### src/rtl/if_pc_fetch.sv
// PC register and instruction-fetch front end: single-outstanding SRAM-like fetch with
// a valid/ready hand-off of {pc, inst} to ID and squashing of stale fetches on redirect.
module if_pc_fetch #(
  parameter int unsigned     WORD     = 32,
  parameter logic [WORD-1:0] RESET_PC = 32'h1C000000
) (
  input  logic            clk,
  input  logic            rst,
  input  logic [WORD-1:0] nxt_pc,
  input  logic            redirect,
  output logic [WORD-1:0] pc_seq,
  output logic            inst_req,
  output logic [WORD-1:0] inst_addr,
  input  logic            inst_addr_ok,
  input  logic            inst_data_ok,
  input  logic [WORD-1:0] inst_rdata,
  output logic            id_valid,
  output logic [WORD-1:0] id_pc,
  output logic [WORD-1:0] id_inst,
  input  logic            id_ready
);

  typedef enum logic [2:0] {
    StIdle = 3'd0,
    StReq  = 3'd1,
    StWait = 3'd2,
    StHold = 3'd3,
    StDrop = 3'd4
  } state_e;

  state_e          state_q, state_d;
  logic [WORD-1:0] pc_q, pc_d;
  logic            id_valid_q, id_valid_d;
  logic [WORD-1:0] id_pc_q, id_pc_d;
  logic [WORD-1:0] id_inst_q, id_inst_d;
  logic [WORD-1:0] nxt_pc_aligned;

  // Instruction addresses are word aligned; the low bits of the select output are dropped.
  assign nxt_pc_aligned = {nxt_pc[WORD-1:2], 2'b00};
  assign pc_seq         = pc_q + WORD'(4);

  assign inst_req  = (state_q == StReq);
  assign inst_addr = pc_q;
  assign id_valid  = id_valid_q;
  assign id_pc     = id_pc_q;
  assign id_inst   = id_inst_q;

  always_comb begin
    state_d    = state_q;
    pc_d       = pc_q;
    id_valid_d = id_valid_q;
    id_pc_d    = id_pc_q;
    id_inst_d  = id_inst_q;

    unique case (state_q)
      StIdle: begin
        state_d = StReq;
        if (redirect) begin
          pc_d = nxt_pc_aligned;
        end
      end
      StReq: begin
        if (redirect) begin
          // A request accepted alongside a redirect still owes one response.
          state_d = inst_addr_ok ? StDrop : StReq;
        end else if (inst_addr_ok) begin
          state_d = StWait;
        end
      end
      StWait: begin
        if (redirect) begin
          state_d = inst_data_ok ? StReq : StDrop;
        end else if (inst_data_ok) begin
          id_inst_d  = inst_rdata;
          id_pc_d    = pc_q;
          id_valid_d = 1'b1;
          state_d    = StHold;
        end
      end
      StHold: begin
        if (redirect) begin
          state_d = StReq;
        end else if (id_ready) begin
          id_valid_d = 1'b0;
          pc_d       = nxt_pc_aligned;
          state_d    = StReq;
        end
      end
      StDrop: begin
        if (inst_data_ok) begin
          state_d = StReq;
        end
      end
      default: begin
        state_d = StIdle;
      end
    endcase

    // Redirect overrides every local decision once fetching has started.
    if (redirect && (state_q != StIdle)) begin
      pc_d       = nxt_pc_aligned;
      id_valid_d = 1'b0;
    end
  end

  always_ff @(posedge clk or posedge rst) begin
    if (rst) begin
      state_q    <= StIdle;
      pc_q       <= RESET_PC;
      id_valid_q <= 1'b0;
      id_pc_q    <= '0;
      id_inst_q  <= '0;
    end else begin
      state_q    <= state_d;
      pc_q       <= pc_d;
      id_valid_q <= id_valid_d;
      id_pc_q    <= id_pc_d;
      id_inst_q  <= id_inst_d;
    end
  end

endmodule

### config.mk
export PLATFORM = ihp-sg13g2
export DESIGN_NAME = if_pc_fetch
export DESIGN_NICKNAME = d
export VERILOG_FILES = /design/src/rtl/if_pc_fetch.sv
export SDC_FILE = /design/constraint.sdc
export NUM_CORES = 1
export LEC_CHECK = 0
export BUFFER_PORTS_ARGS = -buffer_cell sg13g2_buf_2
export CORE_ASPECT_RATIO = 1.2
export CORE_MARGIN = 18
export CORE_UTILIZATION = 25
export DETAILED_ROUTE_END_ITERATION = 16
export PLACE_DENSITY_LB_ADDON = 0.2
export SYNTH_ARGS = -nofsm -noshare
export SYNTH_HDL_FRONTEND = slang
export SYNTH_SLANG_ARGS = --single-unit
### constraint.sdc
create_clock -name clk -period 2.7 [get_ports clk]
set_input_delay 0.675 -clock clk [delete_from_list [all_inputs] [get_ports clk]]
set_output_delay 0.675 -clock clk [all_outputs]
set_load 0.03 [all_outputs]
### ihp-sg13g2_excerpts/config.mk
# Some lines of ihp-sg13g2/config.mk
# The design's config.mk overrides what is set with ?=.
export DONT_USE_CELLS += \
sg13g2_lgcp_1 \
sg13g2_sighold \
sg13g2_slgcp_1 \
sg13g2_dfrbp_2
export MIN_ROUTING_LAYER    ?= Metal2
export MAX_ROUTING_LAYER    ?= Metal5
### ihp-sg13g2_excerpts/tech.lef
# Some lines of ihp-sg13g2/lef/sg13g2_tech.lef
LAYER Metal1
  TYPE ROUTING ;
  DIRECTION HORIZONTAL ;
  PITCH 0.42 ;
  WIDTH 0.16 ;
END Metal1
LAYER Metal2
  TYPE ROUTING ;
  DIRECTION VERTICAL ;
  PITCH 0.48 ;
  WIDTH 0.20 ;
END Metal2
LAYER Metal3
  TYPE ROUTING ;
  DIRECTION HORIZONTAL ;
  PITCH 0.42 ;
  WIDTH 0.20 ;
END Metal3
LAYER Metal4
  TYPE ROUTING ;
  DIRECTION VERTICAL ;
  PITCH 0.48 ;
  WIDTH 0.20 ;
END Metal4
LAYER Metal5
  TYPE ROUTING ;
  DIRECTION HORIZONTAL ;
  PITCH 0.42 ;
  WIDTH 0.20 ;
END Metal5
# Some lines of ihp-sg13g2/lef/sg13g2_stdcell.lef
SITE CoreSite
  CLASS CORE ;
  SIZE 0.48 BY 3.78 ;
END CoreSite
### ihp-sg13g2_excerpts/setRC.tcl
# Some lines of ihp-sg13g2/setRC.tcl
# kohm/um and pF/um, for estimates until the routed wires are extracted.
set_layer_rc -layer Metal2 -resistance 2.53519E-03 -capacitance 1.69121E-04
set_layer_rc -layer Metal3 -resistance 1.54329E-03 -capacitance 1.82832E-04
set_layer_rc -layer Metal4 -resistance 6.31424E-04 -capacitance 1.66454E-04
set_layer_rc -layer Metal5 -resistance 6.84051E-04 -capacitance 8.57431E-05
set_wire_rc -signal -resistance 2.07259E-03 -capacitance 1.73072E-04
set_wire_rc -clock -resistance 2.48603E-03 -capacitance 1.44812E-04
### ihp-sg13g2_excerpts/cells.lib
/* Excerpt of the cell library that the flow read, with its values unchanged. It holds, for a
   selection of cell families, the type with the most instances after synthesis of the first run.
   Some cells of the worst setup path after synthesis of the first run are included. Delay tables
   are given for some arcs of that path, cut to the rows and columns near its slews and loads.
   Everything else is left out. */
/* ihp-sg13g2/lib/sg13g2_stdcell_typ_1p20V_25C.lib */
library (sg13g2_stdcell_typ_1p20V_25C) {
  delay_model : table_lookup;
  capacitive_load_unit (1,pf);
  leakage_power_unit : "1pW";
  time_unit : "1ns";
  voltage_unit : "1V";
  input_threshold_pct_fall : 50;
  input_threshold_pct_rise : 50;
  nom_temperature : 25;
  nom_voltage : 1.2;
  output_threshold_pct_fall : 50;
  output_threshold_pct_rise : 50;
  slew_lower_threshold_pct_fall : 20;
  slew_lower_threshold_pct_rise : 20;
  slew_upper_threshold_pct_fall : 80;
  slew_upper_threshold_pct_rise : 80;
  operating_conditions (sg13g2_stdcell_typ_1p20V_25C) {
    process : 1;
    temperature : 25;
    voltage : 1.2;
  }
  lu_table_template (TIMING_DELAY_7x7ds1) {
    variable_1 : input_net_transition;
    variable_2 : total_output_net_capacitance;
  }
  cell (sg13g2_a21oi_1) {
    area : 9.072;
    pin (Y) {
      direction : "output";
      function : "!((A1*A2)+B1)";
      max_capacitance : 0.3;
      timing () {
        related_pin : "A2";
        timing_sense : negative_unate;
        timing_type : combinational;
        cell_rise (TIMING_DELAY_7x7ds1) {
          index_1 ("0.0966, 0.174, 0.3294");
          index_2 ("0.0234, 0.039");
          values ( \
            "0.219637, 0.310125", \
            "0.247476, 0.338835", \
            "0.296557, 0.393826" \
          );
        }
      }
    }
    pin (A1) {
      direction : "input";
      capacitance : 0.00301392;
    }
    pin (A2) {
      direction : "input";
      capacitance : 0.00304949;
    }
    pin (B1) {
      direction : "input";
      capacitance : 0.00287829;
    }
  }
  cell (sg13g2_buf_1) {
    area : 7.2576;
    cell_leakage_power : 110.317;
    pin (X) {
      direction : "output";
      function : "A";
      max_capacitance : 0.3;
    }
    pin (A) {
      direction : "input";
      capacitance : 0.00226339;
    }
  }
  cell (sg13g2_buf_8) {
    area : 23.5872;
    pin (X) {
      direction : "output";
      function : "A";
      max_capacitance : 2.4;
      timing () {
        related_pin : "A";
        timing_sense : positive_unate;
        timing_type : combinational;
        cell_rise (TIMING_DELAY_7x7ds1) {
          index_1 ("0.0966, 0.174, 0.3294");
          index_2 ("0.001, 0.1872, 0.312");
          values ( \
            "0.0936785, 0.167695, 0.211413", \
            "0.118276, 0.194256, 0.23788", \
            "0.153844, 0.234287, 0.277558" \
          );
        }
      }
    }
    pin (A) {
      direction : "input";
      capacitance : 0.00856578;
    }
  }
  cell (sg13g2_dfrbpq_1) {
    area : 48.9888;
    cell_leakage_power : 510.516;
    pin (Q) {
      direction : "output";
      function : "IQ";
      max_capacitance : 0.3;
      timing () {
        related_pin : "CLK";
        timing_sense : non_unate;
        timing_type : rising_edge;
        cell_rise (TIMING_DELAY_7x7ds1) {
          index_1 ("0.0186, 0.0966, 0.174");
          index_2 ("0.039, 0.0648, 0.108");
          values ( \
            "0.264872, 0.336742, 0.456284", \
            "0.303134, 0.374646, 0.494267", \
            "0.328671, 0.400172, 0.519756" \
          );
        }
      }
    }
    pin (CLK) {
      direction : "input";
      capacitance : 0.00276968;
    }
    pin (D) {
      direction : "input";
      capacitance : 0.00141962;
    }
    pin (RESET_B) {
      direction : "input";
      capacitance : 0.00508666;
    }
    ff (IQ,IQN) {
      clear : "RESET_B'";
      clocked_on : "CLK";
      next_state : "D";
    }
  }
  cell (sg13g2_mux2_1) {
    area : 18.144;
    cell_leakage_power : 246.339;
    pin (X) {
      direction : "output";
      function : "(!S*A0)+(S*A1)";
      max_capacitance : 0.3;
    }
    pin (A0) {
      direction : "input";
      capacitance : 0.00278055;
    }
    pin (A1) {
      direction : "input";
      capacitance : 0.00288461;
    }
    pin (S) {
      direction : "input";
      capacitance : 0.00505031;
    }
  }
  cell (sg13g2_nand4_1) {
    area : 10.8864;
    pin (Y) {
      direction : "output";
      function : "!(A*B*C*D)";
      max_capacitance : 0.3;
      timing () {
        related_pin : "B";
        timing_sense : negative_unate;
        timing_type : combinational;
        cell_fall (TIMING_DELAY_7x7ds1) {
          index_1 ("0.0186, 0.0966, 0.174, 0.3294");
          index_2 ("0.001, 0.0234");
          values ( \
            "0.0712232, 0.249198", \
            "0.0971045, 0.281225", \
            "0.115536, 0.311595", \
            "0.142168, 0.366828" \
          );
        }
      }
    }
    pin (A) {
      direction : "input";
      capacitance : 0.00287103;
    }
    pin (B) {
      direction : "input";
      capacitance : 0.00301034;
    }
    pin (C) {
      direction : "input";
      capacitance : 0.00302907;
    }
    pin (D) {
      direction : "input";
      capacitance : 0.00299934;
    }
  }
  cell (sg13g2_nor4_2) {
    area : 21.7728;
    pin (Y) {
      direction : "output";
      function : "!(A+B+C+D)";
      max_capacitance : 0.6;
      timing () {
        related_pin : "A";
        timing_sense : negative_unate;
        timing_type : combinational;
        cell_rise (TIMING_DELAY_7x7ds1) {
          index_1 ("0.174, 0.3294");
          index_2 ("0.001, 0.0468, 0.078");
          values ( \
            "0.153314, 0.431654, 0.616906", \
            "0.175937, 0.465974, 0.651832" \
          );
        }
      }
    }
    pin (A) {
      direction : "input";
      capacitance : 0.00575888;
    }
    pin (B) {
      direction : "input";
      capacitance : 0.00571716;
    }
    pin (C) {
      direction : "input";
      capacitance : 0.00567206;
    }
    pin (D) {
      direction : "input";
      capacitance : 0.00553397;
    }
  }
  cell (sg13g2_xnor2_1) {
    area : 14.5152;
    cell_leakage_power : 194.767;
    pin (Y) {
      direction : "output";
      function : "!(A^B)";
      max_capacitance : 0.3;
    }
    pin (A) {
      direction : "input";
      capacitance : 0.00562179;
    }
    pin (B) {
      direction : "input";
      capacitance : 0.00508831;
    }
  }
}
# Cells and area after synthesis of the first run, for the excerpt's cell types
# synth_cell_usage
cell_type	count	area_um2
dfrbpq_1	96	4702.9
mux2_1	84	1524.1
xnor2_1	24	348.4
buf_1	18	130.6
nand4_1	11	119.8
a21oi_1	8	72.6
buf_8	1	23.6
nor4_2	1	21.8
other types (18)	94	878.1
total	337	7821.8

# Worst setup path after synthesis of the first run, arc by arc
# OpenSTA, ideal clock, no wires.
# synth_path_start
path_kind	register to output
launch_clock_arrival_ns	0.0000
# synth_path_arcs
cell_type	arc	edges	in_slew_ns	fanout	output_load_pF	cell_delay_ns
dfrbpq_1	CLK -> Q	rise -> rise	0.0000	8	0.0528	0.2943
nand4_1	B -> Y	rise -> fall	0.2210	4	0.0170	0.2698
nor4_2	A -> Y	fall -> rise	0.2390	6	0.0237	0.3032
buf_8	A -> X	rise -> rise	0.2632	10	0.0322	0.1518
nand4_1	B -> Y	rise -> fall	0.0404	1	0.0030	0.0945
a21oi_1	A2 -> Y	fall -> rise	0.0972	1	0.0300	0.2581
# synth_path_end
t_arrival_ns	1.3717
t_required_ns	2.0250
setup_slack_ns	0.6533

==> key figures, run 1 <==
Setup path
  – Most used cell, CP: nand4_1
  – Element type at the critical path start: register
  – CP max stage cell: nor4_2
  – Crit path from: inst_addr[6]$_DFFE_PP0P_
  – Worst r2r src: state_q[1]$_DFFE_PP0P_
  – CP Max Fanout: 8
  – Critical Path Max Stage Delay: ~0.3 ns
  – Crit-path cells: nand4_1 -> nor4_2 -> buf_1 -> nand4_1 -> xnor2_1 -> buf_2
  – Crit end category: output port
  – Worst EP arrival: 1.76 ns
  – Crit path kind: register to output port
  – CP Data Required Time: between 2 and 2.5 ns

CTS
  – Hold buffer count at cts: 0
  – Post-CTS Setup Bufs: 0
  – CTS tree: done
  – Clock root buffer: buf_8
  – Clk buf depth: 2
  – Skew-Pair Late Insertion Delay: 0.30 ns
  – Total CTS buffers: 17
  – Sink Count: 96
  – CTS clk-pin slew, worst paths: about 0.03 ns
  – Post_cts resized: 0
  – H-tree levels: 4

Routing
  – Vias per cell: 5.717
  – ANT nets after route: 0
  – WL/cell: 34.10 um
  – Routed WL: 19300 um
  – Starting DRT DRC Count: 135
  – DRC errors left: 0
  – DR vias: between 3000 and 4000
  – DR pass1 iterations: 4

Final layout
  – Post-layout util: between 30% and 40%
  – Nets: 638
  – Layout area overhead: 33.68%
  – Ant. Diodes: 0
  – Layout cell share with drive strength beyond 1: approximately 39%

STA
  – Tcrit/Tclk final: between 90% and 100%
  – Max Slew Vio Count: 0
  – Setup slack after layout: around 0.26 ns
  – Slew of the pin with the lowest slew margin: 0.4940 ns
  – Final Setup Violations: 0
  – Maximum clock rate: 410.1 MHz
  – Slew headroom: between 80% and 90%
  – Final Hold Fails: 0
  – RSZ-0062 raised after global routing: no
  – Tmin final: approximately 2.4 ns
  – Setup TNS: 0 ns
  – Max-fanout violation count: 1
  – Clock Skew: about 0.0066 ns

Power
  – Pint: approximately 4300 uW
  – Overall Power: just under 6000 uW
  – Power Density: around 570 mW/mm^2
  – Leakage: between 1 and 1.5 uW
  – Switch Pwr: 1688 uW
  – Comb pwr share: around 29%
  – Seq pwr share: about 49%
  – Max VDD drop: 2985 uV
  – Net switching share of the total power: between 20% and 30%
  – Clk pwr share: ~22%

Global route
  – First-pass GRT wire length: approximately 28000 um
  – Total GRT Usage: between 5 and 6%
  – Vias in the first global route: roughly 3700
  – Largest net degree at the start of global routing: 17
  – Initial antenna violation count: 0
  – Global route overflow: 0

Yosys
  – Share of the synthesized area in the top cell type: 60.13%
  – Largest cells by area after synthesis: dfrbpq_1 (60%), mux2_1 (19%), xnor2_1 (4.5%), buf_1 (1.7%), nand4_1 (1.5%)
  – Synth Warn #: 1
  – Synth cell types: 26
  – Syn Area/Cell: 23.21 um^2
  – Sequential cell area fraction in the yosys report: ~60%
  – Mapped Cells: between 300 and 400
  – Yosys top cell by area: dfrbpq_1
  – Mapped cell area: approximately 0.0078 mm^2
  – Post-synthesis register bit count: between 90 and 100

Placement
  – Port bufs: between 150 and 200
  – Post-detail-place hpwl: ~15000 um
  – Routability Congestion: 0.5545
  – Pre-CTS setup slack: approximately 0.49 ns

Floorplanning
  – # Taps: 0
  – Ports: 200
  – Die area: 0.04537 mm^2
  – # rows: around 50
  – Core area: between 0.03 and 0.04 mm^2
  – Initial Util: between 20% and 30%
  – Die height: ~230 um
  – Width of the die: 197.5 um

Worst hold path
  – Hold Startpoint: id_pc[27]$_DFFE_PP0P_
  – Type of the tightest min-delay check: register to register

Run status
  – Status: finished with violations
  – Violated checks: fanout limit

Flow run
  – Max Cap Viol: 0
==> final cells by class <==
cell class	instances	area, um^2
Clock buffer	17	749.3
Fill cell	1999	20540
Inverter	8	43.55
Multi-Input combinational cell	209	2885
Sequential cell	96	4703
Tie cell	6	43.55
Timing Repair Buffer	230	2032
==> metal layers <==
layer	vias to the layer above	GRT usage [%]	wire [um]
Metal3	18	9.508	8895
Metal4	0	0	107
Metal2	1526	13.89	10300
Metal1	1692	-	-
Metal5	-	0	0
==> sequential cells by signal (all words and copies together), names as in the netlist <==
name	flops
id_inst	32
id_pc	30
inst_addr	30
state_q	3
id_valid	1
==> final timing paths <==
| path | endpoint | slack [ns] | depth (start not counted) |
|---|---|---|---|
| max in group asynchronous | id_pc[14]$_DFFE_PP0P_ | 1.38 | 4 |
| setup reg to reg | id_inst[13]$_DFFE_PP0P_ | 1.29 | 5 |
| min in group asynchronous | inst_addr[24]$_DFFE_PP0P_ | 0.79 | 2 |
| hold / removal | id_pc[27]$_DFFE_PP0P_ | 0.29 | 2 |
| setup / recovery | pc_seq[25] | 0.26 | 6 |
| hold reg to reg | id_pc[27]$_DFFE_PP0P_ | 0.29 | 2 |
==> cells by family after synthesis <==
logic type / count (synthesis) / synth area share (%)
flip-flops: 96 / 60.13
XOR/XNOR: 28 / 5.196
other: 1 / 0.09279
buffers and inverters: 31 / 2.992
AND/OR/NAND/NOR: 76 / 9.348
AO/OA/AOI/OAI: 19 / 2.249
multiplexers: 86 / 20.00
==> cell usage in the layout, fill, tap and decap left out, types with 4 or more instances in the layout <==
cell type,netlist,layout
buf_1,18,33
nand3_1,13,13
mux2_1,84,84
nor2b_1,9,9
buf_16,0,16
xor2_1,4,4
and3_1,4,4
xnor2_1,24,24
and2_1,8,8
inv_1,8,8
dfrbpq_1,96,96
and4_1,4,4
nand4_1,11,11
o21ai_1,9,9
buf_2,4,196
a21oi_1,8,8
tielo,1,6
nor2_1,6,6
nand2_1,12,12
==> synthesized netlist by cell type <==
cell type / n
a21oi_1: 8
nor4_2: 1
nor2b_1: 9
o21ai_1: 9
a22oi_1: 2
nor2_1: 6
buf_1: 18
or2_1: 2
or4_1: 1
xor2_1: 4
dfrbpq_1: 96
nand2_1: 12
and4_1: 4
nand3_1: 13
nor3_1: 3
tielo: 1
and3_1: 4
mux2_1: 84
mux2_2: 2
buf_8: 1
xnor2_1: 24
and2_1: 8
inv_1: 8
buf_2: 4
nand2b_1: 2
nand4_1: 11
==> power by group through the flow <==
stage	registers (uW)	clock network, uW	logic (uW)
floorplan	3340	0	623
global placement	2920	0	1750
detailed placement	2930	0	1750
CTS	2920	1360	1750
global route	2960	1420	1830
finish	2910	1320	1720
==> stage by stage <==
| step | std cells | hold slack, ns | area [um^2] |
|---|---|---|---|
| floorplan | 342 | 0.2711 | 7858 |
| detailed placement | 549 | 0.2791 | 9700 |
| CTS | 566 | 0.2883 | 10450 |
| global placement | 549 | 0.2746 | 9700 |
| global route | 566 | 0.3108 | 10460 |
| finish | 566 | 0.2871 | 10460 |
==> critical path: cells and delay by family, from the launching register on <==
family | cells | cell delay, ns
xor gates and xnor gates | 1 | 0.12
buffers and inverters | 2 | 0.35
DFF | 1 | 0.27
and+or+nand+nor | 3 | 0.73
Note: power is estimated with default switching activity, not from simulation.
==> inputs of run 2 (changes only) <==
Settings changed: CELL_PAD_IN_SITES_DETAIL_PLACEMENT set to 1, CELL_PAD_IN_SITES_GLOBAL_PLACEMENT set to 2.
==> key figures, run 2 (same netlist as run 1, synthesis figures left out) <==
Setup path
  – Worst R2R Setup Slack: approximately 1.3 ns
  – Worst R2R Path Depth: 5
  – Crit end category: output port
  – Worst EP arrival: approximately 1.7 ns
  – CP Data Required Time: between 2 and 2.5 ns
  – Crit path kind: register to output port
  – CP Max Fanout: 8
  – Element type at the critical path start: register
  – Worst r2r src: state_q[1]$_DFFE_PP0P_
  – R2R Path End: id_inst[28]$_DFFE_PP0P_

CTS
  – Clk buf depth: 2
  – Clock root buffer: buf_8
  – H-tree levels: 4
  – CTS tree: done
  – CTS clk-pin slew, worst paths: 0.03 ns
  – Total CTS buffers: 17
  – Sink Count: 96
  – Hold buffer count at cts: 0
  – Skew-Pair Late Insertion Delay: 0.30 ns

Run status
  – Violated checks: fanout limit
  – Status: finished with violations

Worst hold path
  – WHS Endpoint: id_pc[26]$_DFFE_PP0P_
  – Hold Startpoint: id_pc[26]$_DFFE_PP0P_
  – Type of the tightest min-delay check: register to register
  – Worst hold path cell count: 2

Placement
  – Area after DPL: slightly below 0.01 mm^2
  – Routability Congestion: around 0.54
  – Port bufs: between 150 and 200
  – Post-detail-place hpwl: roughly 17000 um

Final layout
  – Ant. Diodes: 0
  – Commonest non-fill, non-tap cells in the layout: buf_2 (194), dfrbpq_1 (96), mux2_1 (84), buf_1 (43), xnor2_1 (24)
  – Layout cell share with drive strength beyond 1: a little under two fifths
  – Nets: 645
  – Layout area overhead: 34.19%
  – Largest register FFs: 32
  – Design Area, Final: approximately 0.010 mm^2
  – Filler Cells Inserted: 2158
  – Commonest non-fill, non-tap cell in the layout: buf_2

Power
  – Leakage: approximately 1.3 uW
  – Max VDD drop: approximately 3800 uV
  – Power Density: approximately 570 mW/mm^2
  – Comb pwr share: 29.3%
  – Seq pwr share: between 40% and 50%
  – Clk pwr share: between 20% and 30%
  – Pint: roughly 4300 uW
  – Overall Power: 5961 uW
  – Net switching share of the total power: between 20 and 30%
  – Switch Pwr: approximately 1700 uW

Routing
  – WL Metal3: between 8000 and 9000 um
  – DR vias: ~3300
  – Routed WL: about 20000 um
  – DR WL Metal4: around 93 um
  – ANT nets after route: 0
  – DR pass1 iterations: 4
  – Vias per cell: about 5.7
  – DRC errors left: 0
  – Starting DRT DRC Count: ~110
  – Metal2 wire length: ~12000 um
  – WL/cell: 35.69 um

Floorplanning
  – Initial Util: approximately a quarter
  – # rows: slightly above 50
  – Ports: 200
  – # Taps: 0
  – Width of the die: between 150 and 200 um
  – Die area: 0.04537 mm^2
  – Core area: 0.03100 mm^2
  – Die height: approximately 230 um

Global route
  – Initial antenna violation count: 0
  – First-pass GRT wire length: around 30000 um
  – Global route overflow: 0
  – Total GRT Usage: between 6 and 7%
  – Largest net degree at the start of global routing: 17
  – Vias in the first global route: about 3700

STA
  – Clock Skew: approximately 0.0066 ns
  – RSZ-0062 raised after global routing: no
  – Tmin final: 2.388 ns
  – Tcrit/Tclk final: between 80% and 90%
  – Max-fanout violation count: 1
  – Final Hold Fails: 0
  – Final Setup Violations: 0
  – Max Slew Vio Count: 0
  – Slew headroom: around 80%
  – Maximum clock rate: around 420 MHz
  – Setup TNS: 0 ns
  – Slew of the pin with the lowest slew margin: 0.5080 ns

Flow run
  – Max Cap Viol: 0
==> run 2: worst max path at each step <==
stage | from | end | cells past startpoint
floorplan | rst | id_inst[0]$_DFFE_PP0P_ | 1
global placement | inst_addr[2]$_DFFE_PP0P_ | pc_seq[18] | 7
detailed placement | inst_addr[2]$_DFFE_PP0P_ | pc_seq[18] | 7
CTS | inst_addr[2]$_DFFE_PP0P_ | pc_seq[18] | 7
global route | inst_addr[6]$_DFFE_PP0P_ | pc_seq[24] | 7
finish | inst_addr[7]$_DFFE_PP0P_ | pc_seq[18] | 8
==> run 2: layer usage <==
metal | GRT usage, % | share of wire [%]
Metal5 | 0 | 0
Metal4 | 0 | 0.45
Metal2 | 15.68 | 57
Metal3 | 9.325 | 43
==> run 2: power by group through the flow <==
stage | sequential, uW | combinational, uW | clock, uW
6_report | 2900 | 1750 | 1310
5_1_grt | 2960 | 1870 | 1400
4_1_cts | 2920 | 1780 | 1350
3_5_place_dp | 2930 | 1780 | 0
3_3_place_gp | 2920 | 1770 | 0
2_1_floorplan | 3340 | 623 | 0
==> run 2: layout make-up <==
cell class | count | area [um^2] | share of cell area (%)
clock buffers | 17 | 749.3 | 7.139
inverters | 8 | 43.55 | 0.4149
multi-input cells | 209 | 2885 | 27.48
flip-flops and latches | 96 | 4703 | 44.81
tie cells | 6 | 43.55 | 0.4149
repair buffers | 237 | 2072 | 19.74
==> run 2: timing repair <==
action,4_1_cts,5_1_grt
setup buffers,0,2
resized for setup,0,1
endpoints found under the setup margin,0,10
==> run 2: stage by stage <==
| step | setup slack, ns | std cells | utilization, % | hold slack, ns |
|---|---|---|---|---|
| finish | 0.3123 | 573 | 33.86 | 0.2836 |
| floorplan | 0.1622 | 342 | - | 0.2711 |
| global placement | 0.4214 | 554 | 31.37 | 0.2753 |
| detailed placement | 0.3889 | 554 | 31.37 | 0.2792 |
| CTS | 0.05101 | 571 | 33.78 | 0.2889 |
| global route | 0.1047 | 573 | 33.86 | 0.3078 |
==> run 2: critical path, cell delays in order (launching register included) <==
cell and delay, ns:
dfrbpq_1 0.26, nand4_1 0.26, nor4_2 0.18, buf_2 0.13, buf_1 0.16, buf_1 0.12, nand2_1 0.07, xnor2_1 0.11
buf_2 0.12
==> inputs of run 3 (changes only) <==
Settings changed: BUFFER_PORTS_ARGS -buffer_cell sg13g2_buf_2 to not set, CTS_CLUSTER_DIAMETER set to 30, DONT_BUFFER_PORTS set to 1.
Clock period 2.7 ns to 2.6 ns, I/O delays scaled along.
==> key figures, run 3 (same netlist as run 1, synthesis figures left out) <==
Run status
  – Status: finished with violations
  – Violated checks: fanout limit

Global route
  – Vias in the first global route: approximately 3100
  – Initial antenna violation count: 0
  – Largest net degree at the start of global routing: 17
  – Global route overflow: 0
  – Total GRT Usage: 5.629%
  – First-pass GRT wire length: roughly 27000 um

Setup path
  – Worst R2R Setup Slack: approximately 1.1 ns
  – Crit end category: output port
  – CP Max Fanout: 6
  – Number of buffers and inverters on the critical path: 2
  – Crit path from: inst_addr[5]$_DFFE_PP0P_
  – Worst r2r src: state_q[1]$_DFFE_PP0P_
  – Crit path kind: register to output port
  – Worst R2R Path Depth: 6
  – WP depth: 6
  – Worst EP arrival: roughly 1.7 ns
  – CP max stage cell: nor3_1
  – R2R Path End: id_inst[0]$_DFFE_PP0P_
  – Critical Path Max Stage Delay: 0.36 ns
  – Crit-path cells: nand4_1 -> buf_1 -> nor3_1 -> and3_1 -> xor2_1 -> buf_4
  – Delay-heaviest family, CP: simple AND/OR/NAND/NOR gates
  – Critical path endpoint: pc_seq[14]
  – Element type at the critical path start: register
  – CP Data Required Time: about 2 ns

STA
  – Final Hold Fails: 0
  – RSZ-0062 raised after global routing: no
  – Maximum clock rate: approximately 430 MHz
  – Slew of the pin with the lowest slew margin: about 0.50 ns
  – Slew headroom: roughly 80%
  – Max-fanout violation count: 1
  – Setup TNS: 0 ns
  – Clock Skew: 0.002223 ns
  – Tmin final: 2.349 ns
  – Max Slew Vio Count: 0
  – Tcrit/Tclk final: around nine tenths
  – Final Setup Violations: 0

CTS
  – Hold buffer count at cts: 0
  – Clock root buffer: buf_8
  – Post-CTS Setup Bufs: 0
  – Post_cts resized: 0
  – Sink Count: between 90 and 100
  – Total CTS buffers: 17
  – CTS clk-pin slew, worst paths: 0.03 ns
  – H-tree levels: 4
  – Skew-Pair Late Insertion Delay: around 0.29 ns
  – Clk buf depth: 2
  – CTS tree: done

Routing
  – Vias per cell: roughly 6.6
  – WL/cell: approximately 46 um
  – DR vias: ~2700
  – Starting DRT DRC Count: between 80 and 90
  – Routed WL: 19010 um
  – WL Metal3: 8549 um
  – DR pass1 iterations: 3
  – DR WL Metal4: between 15 and 20 um
  – ANT nets after route: 0
  – DRC errors left: 0
  – Metal2 wire length: between 10000 and 15000 um

Floorplanning
  – Ports: 200
  – Width of the die: roughly 200 um
  – # rows: 51
  – Die area: 0.04537 mm^2
  – Core area: approximately 0.031 mm^2
  – # Taps: 0
  – Die height: 229.8 um
  – Initial Util: between 20% and 30%

Power
  – Leakage: around 1.4 uW
  – Max VDD drop: roughly 2300 uV
  – Power Density: roughly 640 mW/mm^2

Final layout
  – Filler Cells Inserted: 2119
  – Largest register FFs: 32
  – Commonest non-fill, non-tap cells in the layout: dfrbpq_1 (96), mux2_1 (84), buf_1 (55), xnor2_1 (24), buf_16 (16)
  – Layout area overhead: 16.42%
  – Multi-input logic area: approximately 0.0029 mm^2
  – Layout cell share with drive strength beyond 1: approximately a tenth
  – Nets: between 400 and 500
  – Sequential cell area: 0.004703 mm^2
  – Commonest non-fill, non-tap cell in the layout: dfrbpq_1
  – Ant. Diodes: 0
  – Post-layout util: 29.38%

Placement
  – Routability Congestion: 0.5382
  – Post-detail-place hpwl: between 15000 and 20000 um
  – Port bufs: 0

Flow run
  – Max Cap Viol: 0

Worst hold path
  – Hold Startpoint: inst_addr[26]$_DFFE_PP1P_
  – Type of the tightest min-delay check: register to register
-- run 3: worst reg2reg max path, stage by stage (launching register included) --
cell,delay [ns]
dfrbpq_1,0.26
nor2b_1,0.19
nand3_1,0.16
buf_2,0.17
buf_1,0.20
buf_1,0.22
mux2_1,0.18
-- run 3: final cells by class --
class                      instances  share of cell area (%)
sequential                        96                   51.64
clock buffer                      17                   8.229
timing repair buffer              75                   7.571
multi-input combinational        209                   31.60
inverter                           8                  0.4782
tie                                6                  0.4782
-- run 3: how the worst min path moves through the flow --
stage	slack [ns]	endpoint	depth (start not counted)
2_1_floorplan	0.27	id_pc[26]$_DFFE_PP0P_	1
3_3_place_gp	0.29	id_pc[26]$_DFFE_PP0P_	1
3_5_place_dp	0.29	id_pc[26]$_DFFE_PP0P_	1
4_1_cts	0.30	id_pc[26]$_DFFE_PP0P_	1
5_1_grt	0.32	id_pc[26]$_DFFE_PP0P_	1
6_report	0.30	id_pc[26]$_DFFE_PP0P_	1
-- run 3: metal layers --
layer	global-route usage (%)	vias to the layer above	part of all wire [%]
Metal5	0	-	0
Metal1	-	1399	-
Metal4	0	0	0.084
Metal3	9.083	6	45
Metal2	14.00	1303	55
-- run 3: power by group --
part	internal (uW)	total, uW	switching, uW
Sequential	2770	3530	764
Combinational	447	903	455
Clock	920	1370	447
-- run 3: stage by stage --
step / hold slack (ns) / instances / area, um^2 / total power (uW) / setup slack [ns]
final: 0.3026 / 411 / 9106 / 5801 / 0.2511
after global routing: 0.3218 / 411 / 9106 / 6058 / 0.07131
after CTS: 0.3032 / 409 / 9076 / 5896 / 0.1128
after detailed placement: 0.2937 / 392 / 8326 / 4495 / 0.4600
after global placement: 0.2911 / 392 / 8326 / 4492 / 0.4698
after floorplan: 0.2711 / 342 / 7858 / 4120 / 0.08719
